[src/rtl/deserializer.sv]
// deserializer: rebuilds parallel words from an MSB-first serial bit stream.
// A word is emitted once DATA_W bits have arrived. A shorter burst is emitted
// as a left-aligned partial word when the first idle cycle follows it.
// deser_data_mod_o gives the number of valid bits, with 0 meaning DATA_W.
//
// Handshake: data_i is consumed on every rising edge where data_val_i is
// high, and there is no back-pressure. deser_data_val_o is a one-cycle strobe.
// deser_data_o and deser_data_mod_o are meaningful on that strobe and hold
// their values until the next one.
module deserializer #(
    parameter int DATA_W = 16,
    parameter int MOD_W  = $clog2(DATA_W)
) (
    input  logic              clk_i,
    input  logic              srst_i,
    input  logic              data_i,
    input  logic              data_val_i,
    output logic [DATA_W-1:0] deser_data_o,
    output logic [MOD_W-1:0]  deser_data_mod_o,
    output logic              deser_data_val_o,
    output logic              busy_o
);

    // IDLE means no bits are held (cnt = 0); COLLECT means a word is in progress.
    typedef enum logic {
        IDLE    = 1'b0,
        COLLECT = 1'b1
    } state_t;

    localparam logic [MOD_W-1:0] CNT_LAST = MOD_W'(DATA_W - 1);
    localparam logic [MOD_W:0]   WORD_LEN = (MOD_W + 1)'(DATA_W);

    state_t            state_q, state_d;
    logic [DATA_W-1:0] shreg_q, shreg_d;
    logic [MOD_W-1:0]  cnt_q,   cnt_d;
    logic [DATA_W-1:0] data_q,  data_d;
    logic [MOD_W-1:0]  mod_q,   mod_d;
    logic              val_q,   val_d;
    // Left shift that moves a partial word up to the MSB end.
    // cnt is never 0 when this value is used, so the range is 1..DATA_W-1.
    logic [MOD_W:0]    pad_bits;

    // Next-state logic: shift in a bit, close a full word, or flush a partial word at a gap.
    always_comb begin
        state_d  = state_q;
        shreg_d  = shreg_q;
        cnt_d    = cnt_q;
        data_d   = data_q;
        mod_d    = mod_q;
        val_d    = 1'b0;
        pad_bits = WORD_LEN - {1'b0, cnt_q};

        if (data_val_i) begin
            shreg_d = {shreg_q[DATA_W-2:0], data_i};
            cnt_d   = cnt_q + MOD_W'(1);
            state_d = COLLECT;
            if (cnt_q == CNT_LAST) begin
                // Full word. The counter wraps to 0 naturally, so a bit on the
                // very next edge starts a fresh word with no lost cycle.
                data_d  = shreg_d;
                mod_d   = '0;
                val_d   = 1'b1;
                state_d = IDLE;
            end
        end else if (state_q == COLLECT) begin
            // Gap after a short burst: left-align what has arrived and zero-fill the LSBs.
            data_d  = shreg_q << pad_bits;
            mod_d   = cnt_q;
            val_d   = 1'b1;
            cnt_d   = '0;
            shreg_d = '0;
            state_d = IDLE;
        end
    end

    // State and output registers. Reset discards any partial word without a strobe.
    always_ff @(posedge clk_i) begin
        if (srst_i) begin
            state_q <= IDLE;
            shreg_q <= '0;
            cnt_q   <= '0;
            data_q  <= '0;
            mod_q   <= '0;
            val_q   <= 1'b0;
        end else begin
            state_q <= state_d;
            shreg_q <= shreg_d;
            cnt_q   <= cnt_d;
            data_q  <= data_d;
            mod_q   <= mod_d;
            val_q   <= val_d;
        end
    end

    assign deser_data_o     = data_q;
    assign deser_data_mod_o = mod_q;
    assign deser_data_val_o = val_q;
    // busy_o is the registered FSM state: high while a word is being collected.
    assign busy_o           = (state_q == COLLECT);

endmodule

[config.mk]
export PLATFORM = ihp-sg13g2
export DESIGN_NAME = deserializer
export DESIGN_NICKNAME = d
export VERILOG_FILES = /design/src/rtl/deserializer.sv
export SDC_FILE = /design/constraint.sdc
export NUM_CORES = 1
export LEC_CHECK = 0
export ABC_AREA = 1
export BUFFER_PORTS_ARGS = -buffer_cell sg13g2_buf_2
export CAP_MARGIN = 25
export CORE_ASPECT_RATIO = 1.4
export CORE_MARGIN = 20
export CORE_UTILIZATION = 40
export CTS_BUF_LIST = sg13g2_buf_8 sg13g2_buf_16
export DETAILED_ROUTE_END_ITERATION = 8
export MAX_ROUTING_LAYER = Metal4
export SLEW_MARGIN = 20
export SYNTH_ARGS = -nofsm -noshare
export SYNTH_HDL_FRONTEND = slang
export SYNTH_SLANG_ARGS = --single-unit
[constraint.sdc]
create_clock -name clk_i -period 2.15 [get_ports clk_i]
set_input_delay 0.1075 -clock clk_i [delete_from_list [all_inputs] [get_ports clk_i]]
set_output_delay 0.1075 -clock clk_i [all_outputs]
set_load 0.01 [all_outputs]
---- Yosys cells after proc, flatten, opt, wreduce, memory -nomap -nowiden ----
Cells that the tools add are included.
storage, ports and cells
  register bits ........................... 42
  output and inout port bits .............. 22
  logic and storage cells ................. 29
cells by class
  $add $sub $neg .......................... 2
  equal/unequal tests ..................... 2
  shifts and indexed selects .............. 1
  multiplexer cells ....................... 14
  bitwise gates (word level) .............. 1
  reductions and logical operators ........ 3
operator list
  operator                                          number
  two-way mux 16 bit                                5
  two-way mux 4 bit                                 5
  << shifter 16 x 5 -> 16 bit                       1
  subtractor 5 x 4 -> 5 bit (first input constant)  1
  adder 4 x 1 -> 4 bit (second input constant)      1
  == test 4 bit (second input constant)             1
  two-way mux 1 bit                                 4
  != test 2 x 1 -> 1 bit (second input constant)    1
  AND reduction 2 bit                               1
  nonzero test 2 bit                                1
  OR reduction 2 bit                                1
  NOT 1 bit                                         1

---- Longest topological paths before layout ----
Gate-level depths: netlist (run 1).
  depth in word-level cells ............... 4
  gate-level depth with buffers ........... 11
  mapped depth without buffers ............ 10

---- Worst setup path before layout (run 1) ----
OpenSTA, ideal clock, no wires.
  path kind ............................... flip-flop to flip-flop
  start ................................... register cnt_q[0]
  end ..................................... register data_q[10] (netlist: deser_data_o[10])
  library setup time ...................... 0.124 ns
  arrival time ............................ 1.046 ns
  data required time ...................... 2.026 ns
  setup slack ............................. 0.981 ns
  cell stages (with the launch flop) ...... 9
  buffers on the path ..................... 1
  clock period less this slack ............ 1.169 ns
  cells stage by stage .................... dfrbpq_1 buf_8 nor2_2 nand2_1 xnor2_1 inv_2 a21oi_1 nand2_1 a21oi_1
on the way
  longest elaborated chain between the ends .. 4
RTL lines
  what                         RTL line  RTL
  start: declaration           35        logic [MOD_W-1:0] cnt_q, cnt_d;
  start signal: assignment     88        cnt_q <= cnt_d;
  subtractor 5 x 4 -> 5 bit    51        pad_bits = WORD_LEN - {1'b0, cnt_q};
  << shifter 16 x 5 -> 16 bit  67        data_d = shreg_q << pad_bits;
  two-way mux 16 bit           65        end else if (state_q == COLLECT) begin
  two-way mux 16 bit           53        if (data_val_i) begin
  end signal: assignment       89        data_q <= data_d;
  end: declaration             36        logic [DATA_W-1:0] data_q, data_d;
Several ways; a longest one is shown, not always the timed one. The select of a mux whose other input is x is not followed.
A chain may end at the register's enable or synchronous reset.

---- Worst setup path in the final report (run 1) ----
  start ................................... register cnt_q[1]
  end ..................................... register data_q[3] (netlist: deser_data_o[3])
The elaborated chain is that of the path after synthesis.

==> impl_metrics.toml, run 1 <==
[synthesis]
yosysTopAreaCellShare_pct = 44.3
synth-simple-area-share_pct = 32.5
yosysWarnings = 1
synth_comb_area_leader = "simple AND/OR/NAND/NOR gates"
ys_seq_area_share_pct = 44.3
synth.cell_area_um2 = 4640
yosys.area.top_type = "dfrbpq_1"
syn_area_per_cell_um2 = 13.0
ys_ff_latch = 42
synth_compound_area_share_pct = 14.8
postSynthCellCount = 358
synthXorXnorAreaFrac_pct = 1.25
synth.mux.area_fraction_pct = 0
synth_cell_types = 20
yosys-top-cells-area = "dfrbpq_1, nand2_1, a21oi_1"

[cells_and_area]
antenna_cells = 0
final_cell_mix = "nand2_1, a21oi_1, dfrbpq_1, tiehi, nand3_1"
finalNonFillerCells = 446
drive_gt1_share_pct = 8.97
nets = 446
final_common_cell = "nand2_1"
area_growth_pct = 16.9

[placement]
dpl.cell_count = 431
gp_congestion = 0.607
hpwl_mm = 7.99
numPortBuffers = 25

[min_path]
holdPathStages = 3
hold_end = "shreg_q[0]$_SDFFE_PP0P_"
hp-start = "data_i"
min_path_type = "in2reg"

[clocking]
cts.sinks = 42
cts_tree = "done"
clockBufferDepth = 2
cts_hold_buf = 0
cts_setup_buffers = 0
path_clk_slew_ps = 30
cts_root_buf = "buf_8"
cts_buffers = 9
insertion_delay_ps = 180
post_cts_resized = 0
htree_levels = 3

[pwr]
powerDensity_nw_per_um2 = 338
power.leakage_nw = 380
ir_worst_vdd_mv = 3.57
power_mw = 1.84

[routing]
wl_per_cell_um = 22.5
drt_wl_total_mm = 10.0
via_per_inst = 5.75
drt_iter0_markers = 156
postRouteAntennaNets = 0
drt_first_pass_iters = 4
drc = 0
vias = 2566

[critical_path]
reg2regPathDepth = 8
crit_required_ps = 2200
cp_max_fo = 8
critPathLaunchType = "register"
reg2reg_from = "cnt_q[1]$_SDFFE_PP0P_"
crit_type = "reg2reg"
worst-r2r-setup-slack_ps = 600
arrival_ps = 1600
r2r_end = "deser_data_o[3]$_SDFFE_PP0P_"
critPathCaptureType = "register"

[grt]
grt_pass1_vias = 2448
grt_pass1_wl_mm = 15.8
grt_overflow = 0
antenna_found_initial = 0
grt_use_total_pct = 9.05
grt_max_degree = 9

[timing]
final_hold_viol_count = 0
slew_violations = 0
fin_crit_sh_pct = 72.2
fmax_ghz = 0.644
fin_setup_tns_ps = 0
finClkSkew_ps = 5.34
min_period_ps = 1550
rsz0062_at_grt = "false"
worst_slew_pin_slew_ps = 393
relSlewSlack_pct = 84.3
setup_viol = 0
drv_fanout = 0

[die]
start_util_pct = 41.0
fp.dieArea_um2 = 21900
io_pins = 26
rows = 33
die_h_um = 167
fp.dieW_um = 131
nWellTaps = 0
core_area_um2 = 11300

[outcome]
status = "complete, no violations"

[flow_run]
drv_cap = 0
## routing by layer
layer / routed length, um / up-vias / global-route usage, %
Metal5: 0 / - / -
Metal4: 656 / 0 / 0.214
Metal3: 4010 / 91 / 9.19
Metal2: 5360 / 1156 / 17.7
Metal1: - / 1319 / -
## worst max path at each step
stage	from	to	depth (start not counted)
2_1_floorplan	cnt_q[0]$_SDFFE_PP0P_	deser_data_o[10]$_SDFFE_PP0P_	8
3_3_place_gp	cnt_q[1]$_SDFFE_PP0P_	deser_data_o[10]$_SDFFE_PP0P_	8
3_5_place_dp	cnt_q[1]$_SDFFE_PP0P_	deser_data_o[3]$_SDFFE_PP0P_	8
4_1_cts	cnt_q[1]$_SDFFE_PP0P_	deser_data_o[3]$_SDFFE_PP0P_	8
5_1_grt	cnt_q[1]$_SDFFE_PP0P_	deser_data_o[3]$_SDFFE_PP0P_	8
6_report	cnt_q[1]$_SDFFE_PP0P_	deser_data_o[3]$_SDFFE_PP0P_	8
## critical path, stage by stage (launching register included)
cell      delay, ps
dfrbpq_1        260
nand2_1         150
nor2_1          130
a21oi_1         130
nor2_2          200
inv_2           110
buf_1           160
nor2b_1         190
a21oi_1         100
## registers in the layout (all words and copies together) (netlist names)
| register | flops |
|---|---|
| cnt_q | 4 |
| shreg_q | 16 |
| deser_data_val_o | 1 |
| deser_data_mod_o | 4 |
| busy_o | 1 |
| deser_data_o | 16 |
## power by group
group,total [mW],internal (mW),switching (mW)
sequential,1.10,1.09,0.0105
combinational,0.209,0.0647,0.145
clock,0.529,0.316,0.213
## per-stage QoR
stage                     hold slack [ps]  utilization, %  instance area, um2  setup WS [ps]
after floorplan                       182               -                4940            981
after global placement                288            45.8                5180            611
after detailed placement              290            45.8                5180            624
after CTS                             119            48.0                5430            609
after global routing                  119            48.0                5430            424
final                                 132            48.0                5430            598
## cells by family (layout without fill, tap and decap cells)
group | Yosys count | after routing
xor gates and xnor gates | 4 | 4
other | 1 | 42
buffers and inverters | 47 | 94
DFF | 42 | 42
AOI/OAI and AO/OA | 74 | 74
and+or+nand+nor | 190 | 190
## Yosys cell counts
cell and count:
inv_2 2, nand3_1 40, nor2_2 4, buf_1 13, buf_8 2, tiehi 1, dfrbpq_1 42, nor2b_1 17
nand2_1 110, buf_2 1, nand2b_1 3, nor2_1 14, xnor2_1 4, nand3b_1 1, a21o_1 4, a22oi_1 1
inv_1 29, a21oi_1 42, and2_1 1, o21ai_1 27
## cell type report
| cell class | count | area, um2 |
|---|---|---|
| timing repair buffer | 48 | 394 |
| clock buffer | 9 | 212 |
| multi-input combinational | 268 | 2260 |
| sequential | 42 | 2060 |
| clock inverter | 6 | 32.7 |
| fill | 727 | 5890 |
| inverter | 31 | 172 |
| tie | 42 | 305 |
Note: power is estimated with default switching activity, not from simulation.
==> run 2: changes to the inputs <==
==> constraint.sdc (replaced) <==
create_clock -name clk_i -period 1.6 [get_ports clk_i]
set_input_delay 0.08 -clock clk_i [delete_from_list [all_inputs] [get_ports clk_i]]
set_output_delay 0.08 -clock clk_i [all_outputs]
set_load 0.01 [all_outputs]
==> run 2 against run 1 <==
Compared with the run above:
- routed wire length down 4.6%
- sequential share of layout area down 0.20 points
- clock power up 32%
- clock skew down 1.8 ps
- highest routed layer unchanged
- global-route usage down 0.10 points
- critical path type unchanged
- worst hold slack worse by 32 ps
- register-to-register slack worse by 400 ps
- critical path depth unchanged
- flip-flop and latch count unchanged
- clock-buffer cell count unchanged
- power up 34%
- critical endpoint is now deser_data_o[12]$_SDFFE_PP0P_
- die area unchanged
==> impl_metrics.toml, run 2 (synthesis gave the netlist of run 1 again) <==
[outcome]
status = "complete, no violations"

[clocking]
cts_hold_buf = 0
cts_tree = "done"
htree_levels = 3
cts_setup_buffers = 0
post_cts_resized = 0
clockBufferDepth = 2
cts_buffers = 9
cts.sinks = 42
path_clk_slew_ps = 30
cts_root_buf = "buf_8"
insertion_delay_ps = 180

[die]
io_pins = 26
rows = 33
fp.dieW_um = 131
start_util_pct = 41.0
fp.dieArea_um2 = 21900
nWellTaps = 0
die_h_um = 167
core_area_um2 = 11300

[critical_path]
crit_required_ps = 1650
cp_max_fo = 7
worst-r2r-setup-slack_ps = 200
reg2regPathDepth = 8
r2r_end = "deser_data_o[12]$_SDFFE_PP0P_"
critPathLaunchType = "register"
reg2reg_from = "cnt_q[1]$_SDFFE_PP0P_"
critPathCaptureType = "register"
arrival_ps = 1450
critPathLaunch = "cnt_q[1]$_SDFFE_PP0P_"
crit_type = "reg2reg"

[cells_and_area]
final_cell_mix = "nand2_1, a21oi_1, dfrbpq_1, tiehi, nand3_1"
fillers = 728
final_util_pct = 48.2
nets = 450
antenna_cells = 0
final_common_cell = "nand2_1"
area_growth_pct = 17.5
drive_gt1_share_pct = 8.89

[routing]
drt-metal2-wl_mm = 4.92
via_per_inst = 5.49
drt_iter0_markers = 130
postRouteAntennaNets = 0
drc = 0
wl_metal3_mm = 3.87
wl_per_cell_um = 21.2
wl_metal4_um = 766
drt_wl_total_mm = 9.56
drt_first_pass_iters = 4
vias = 2469

[min_path]
hold_end = "shreg_q[0]$_SDFFE_PP0P_"
holdPathStages = 3
min_path_type = "in2reg"
hp-start = "data_i"

[placement]
numPortBuffers = 25
hpwl_mm = 7.81
gp_congestion = 0.609

[pwr]
power_mw = 2.45
powerDensity_nw_per_um2 = 449
power.leakage_nw = 377
ir_worst_vdd_mv = 4.75

[grt]
grt_pass1_wl_mm = 15.6
grt_max_degree = 9
metal3_usage_pct = 8.92
antenna_found_initial = 0
grt_use_total_pct = 8.94
grtUsagemetal4_pct = 1.05
top_usage_layer = "Metal2"
grt_overflow = 0
grt_pass1_vias = 2491
use_metal2_pct = 16.9

[timing]
drv_fanout = 0
rsz0062_at_grt = "false"
finClkSkew_ps = 3.50
relSlewSlack_pct = 87.3
min_period_ps = 1400
setup_viol = 0
fin_setup_tns_ps = 0
fmax_ghz = 0.712
worst_slew_pin_slew_ps = 318
holdWs_ps = 99.9
fin_crit_sh_pct = 87.8
final_hold_viol_count = 0
slew_violations = 0

[flow_run]
drv_cap = 0
run 2: changes by cell type in the layout (fill, tap and decap cells not counted):
cell,previous run,this run
buf_1,23,27
run 2: per-stage QoR:
step           instance area [um2]  setup WS [ps]  cells
3_3_place_gp                  5210            265    435
3_5_place_dp                  5210            243    435
2_1_floorplan                 4940            431    399
6_report                      5460            196    450
4_1_cts                       5460            207    450
5_1_grt                       5460           39.0    450
run 2: worst max path at each step:
stage / endpoint / cells past startpoint
after global placement: deser_data_o[15]$_SDFFE_PP0P_ / 8
after CTS: deser_data_o[12]$_SDFFE_PP0P_ / 8
after detailed placement: deser_data_o[10]$_SDFFE_PP0P_ / 8
after global routing: deser_data_o[10]$_SDFFE_PP0P_ / 8
after floorplan: deser_data_o[10]$_SDFFE_PP0P_ / 8
final: deser_data_o[12]$_SDFFE_PP0P_ / 8
run 2: worst max-delay path: stages, from the launching register on:
cell      delay, ps
dfrbpq_1        260
nand2_1         140
nor2_1          130
a21oi_1         120
nor2_2           80
buf_1           170
buf_1           200
o21ai_1          90
a21oi_1          80
run 2: layer usage:
metal | up-vias | share of wire (%)
Metal4 | 0 | 8.0
Metal5 | - | 0
Metal2 | 1064 | 51
Metal1 | 1328 | -
Metal3 | 77 | 41
run 2: area by class of cell:
| cell class | instances | area [um2] | area share (%) |
|---|---|---|---|
| inverter | 31 | 172 | 3.16 |
| clock inverter | 6 | 32.7 | 0.598 |
| multi-input combinational | 268 | 2260 | 41.3 |
| sequential | 42 | 2060 | 37.7 |
| timing repair buffer | 52 | 423 | 7.75 |
| clock buffer | 9 | 212 | 3.89 |
| tie | 42 | 305 | 5.59 |
run 2: power breakdown:
part | total (mW) | internal [mW] | switching [mW]
Combinational | 0.278 | 0.0887 | 0.190
Sequential | 1.47 | 1.46 | 0.0144
Clock | 0.700 | 0.424 | 0.276
Total | 2.45 | 1.97 | 0.480
==> run 3: changes to the inputs <==
--- a/config.mk
+++ b/config.mk
@@ -9,7 +9,7 @@
 export BUFFER_PORTS_ARGS = -buffer_cell sg13g2_buf_2
 export CAP_MARGIN = 25
 export CORE_ASPECT_RATIO = 1.4
-export CORE_MARGIN = 20
+export CORE_MARGIN = 22
 export CORE_UTILIZATION = 40
 export CTS_BUF_LIST = sg13g2_buf_8 sg13g2_buf_16
 export DETAILED_ROUTE_END_ITERATION = 8
==> run 3 against run 2 <==
Compared with the run above:
- critical path type unchanged
- register-to-register slack got worse by 60 ps
- routed wire length increased by 0.86%
- global-route usage decreased by 0.35 points
==> impl_metrics.toml, run 3 (synthesis gave the netlist of run 1 again) <==
[outcome]
status = "complete, no violations"

[cells_and_area]
antenna_cells = 0
area_growth_pct = 17.6
fillers = 728
final_common_cell = "nand2_1"
final_util_pct = 48.2
nets = 450
multi_input_area_um2 = 2260
drive_gt1_share_pct = 9.11
regArea_um2 = 2060
final_cell_mix = "nand2_1, a21oi_1, dfrbpq_1, tiehi, nand3_1"

[critical_path]
cp_max_fo = 8
crit_required_ps = 1650
path_delay_family = "simple AND/OR/NAND/NOR gates"
cp_slowest_cell = "dfrbpq_1"
arrival_ps = 1510
path_buf_inv = 2
cp_cell_sequence = "nand2_1 > nor2_1 > a21oi_1 > nor2_2 > buf_1 > buf_1 > o21ai_1 > a21oi_1"
slowest_delay_ps = 270
critPathLaunchType = "register"
critPathCaptureType = "register"
crit_type = "reg2reg"

[die]
die_h_um = 171
core_area_um2 = 11300
fp.dieArea_um2 = 23200
fp.dieW_um = 135
io_pins = 26
start_util_pct = 41.0
rows = 33
nWellTaps = 0

[pwr]
comb_power_share_pct = 11.5
ir_worst_vdd_mv = 8.30
powerDensity_nw_per_um2 = 451
power.leakage_nw = 377
pwr-share-clk_pct = 28.7
switchingPower_mw = 0.489
power.share.switching_pct = 19.8
seq_power_share_pct = 59.9
p_int_mw = 1.97

[routing]
wl_per_cell_um = 21.4
drt_iter0_markers = 117
drc = 0
drt_wl_total_mm = 9.64
via_per_inst = 5.70
vias = 2565
drt_first_pass_iters = 4
postRouteAntennaNets = 0

[placement]
gp_congestion = 0.593
numPortBuffers = 25
hpwl_mm = 7.85

[timing]
finClkSkew_ps = 3.34
worst_slew_pin_slew_ps = 332
min_period_ps = 1470
slew_violations = 0
final_hold_viol_count = 0
drv_fanout = 0
setup_viol = 0
fin_crit_sh_pct = 91.7
fin_setup_tns_ps = 0
rsz0062_at_grt = "false"
relSlewSlack_pct = 86.8
fmax_ghz = 0.682

[grt]
grtUsagemetal4_pct = 0
grt_use_total_pct = 8.59
grt_max_degree = 9
use_metal2_pct = 17.1
antenna_found_initial = 0
grt_pass1_vias = 2506
grt_overflow = 0
grt_pass1_wl_mm = 15.5
metal3_usage_pct = 8.64
top_usage_layer = "Metal2"

[clocking]
cts_root_buf = "buf_8"
htree_levels = 3
cts_hold_buf = 0
cts_tree = "done"
insertion_delay_ps = 170
path_clk_slew_ps = 30
cts.sinks = 42
cts_buffers = 9
cts_setup_buffers = 0
clockBufferDepth = 2
post_cts_resized = 0

[min_path]
min_path_type = "in2reg"

[flow_run]
drv_cap = 0
## run 3: final cells by class
cell class,instances,area share [%]
inverters,31,3.16
tie cells,42,5.58
clock buffers,9,3.89
repair buffers,52,7.78
clock inverters,6,0.598
flip-flops and latches,42,37.7
multi-input cells,268,41.3
## run 3: worst paths after layout
| path | startpoint | end | slack (ps) | cells after the start |
|---|---|---|---|---|
| max | cnt_q[0]$_SDFFE_PP0P_ | deser_data_o[12]$_SDFFE_PP0P_ | 130 | 8 |
| min | data_i | shreg_q[0]$_SDFFE_PP0P_ | 110 | 3 |
| max reg2reg | cnt_q[0]$_SDFFE_PP0P_ | deser_data_o[12]$_SDFFE_PP0P_ | 130 | 8 |
| min reg2reg | deser_data_mod_o[3]$_SDFFE_PP0P_ | deser_data_mod_o[3]$_SDFFE_PP0P_ | 300 | 2 |
## run 3: layer usage
layer,wire length [um],vias up
Metal2,4980,1164
Metal3,4030,74
Metal4,631,0
Metal5,0,-
Metal1,-,1327
## run 3: worst register-to-register path, stage by stage, from the launching register on
cell and delay [ps]:
dfrbpq_1 270, nand2_1 150, nor2_1 140, a21oi_1 130, nor2_2 120, buf_1 140
buf_1 210, o21ai_1 100, a21oi_1 70
## run 3: power groups by stage
stage          combinational, mW  sequential, mW  clock [mW]
2_1_floorplan              0.193            1.49           0
3_3_place_gp               0.277            1.49           0
3_5_place_dp               0.279            1.49           0
4_1_cts                    0.280            1.48       0.725
5_1_grt                    0.319            1.48       0.768
6_report                   0.282            1.48       0.706
## run 3: per-stage QoR
step	cells	area (um2)	power [mW]	setup slack (ps)	hold slack [ps]
floorplan	399	4940	1.68	431	155
global placement	435	5210	1.76	259	281
detailed placement	435	5210	1.77	178	281
CTS	450	5460	2.48	162	92.2
global route	450	5460	2.56	21.9	92.6
finish	450	5460	2.46	133	105
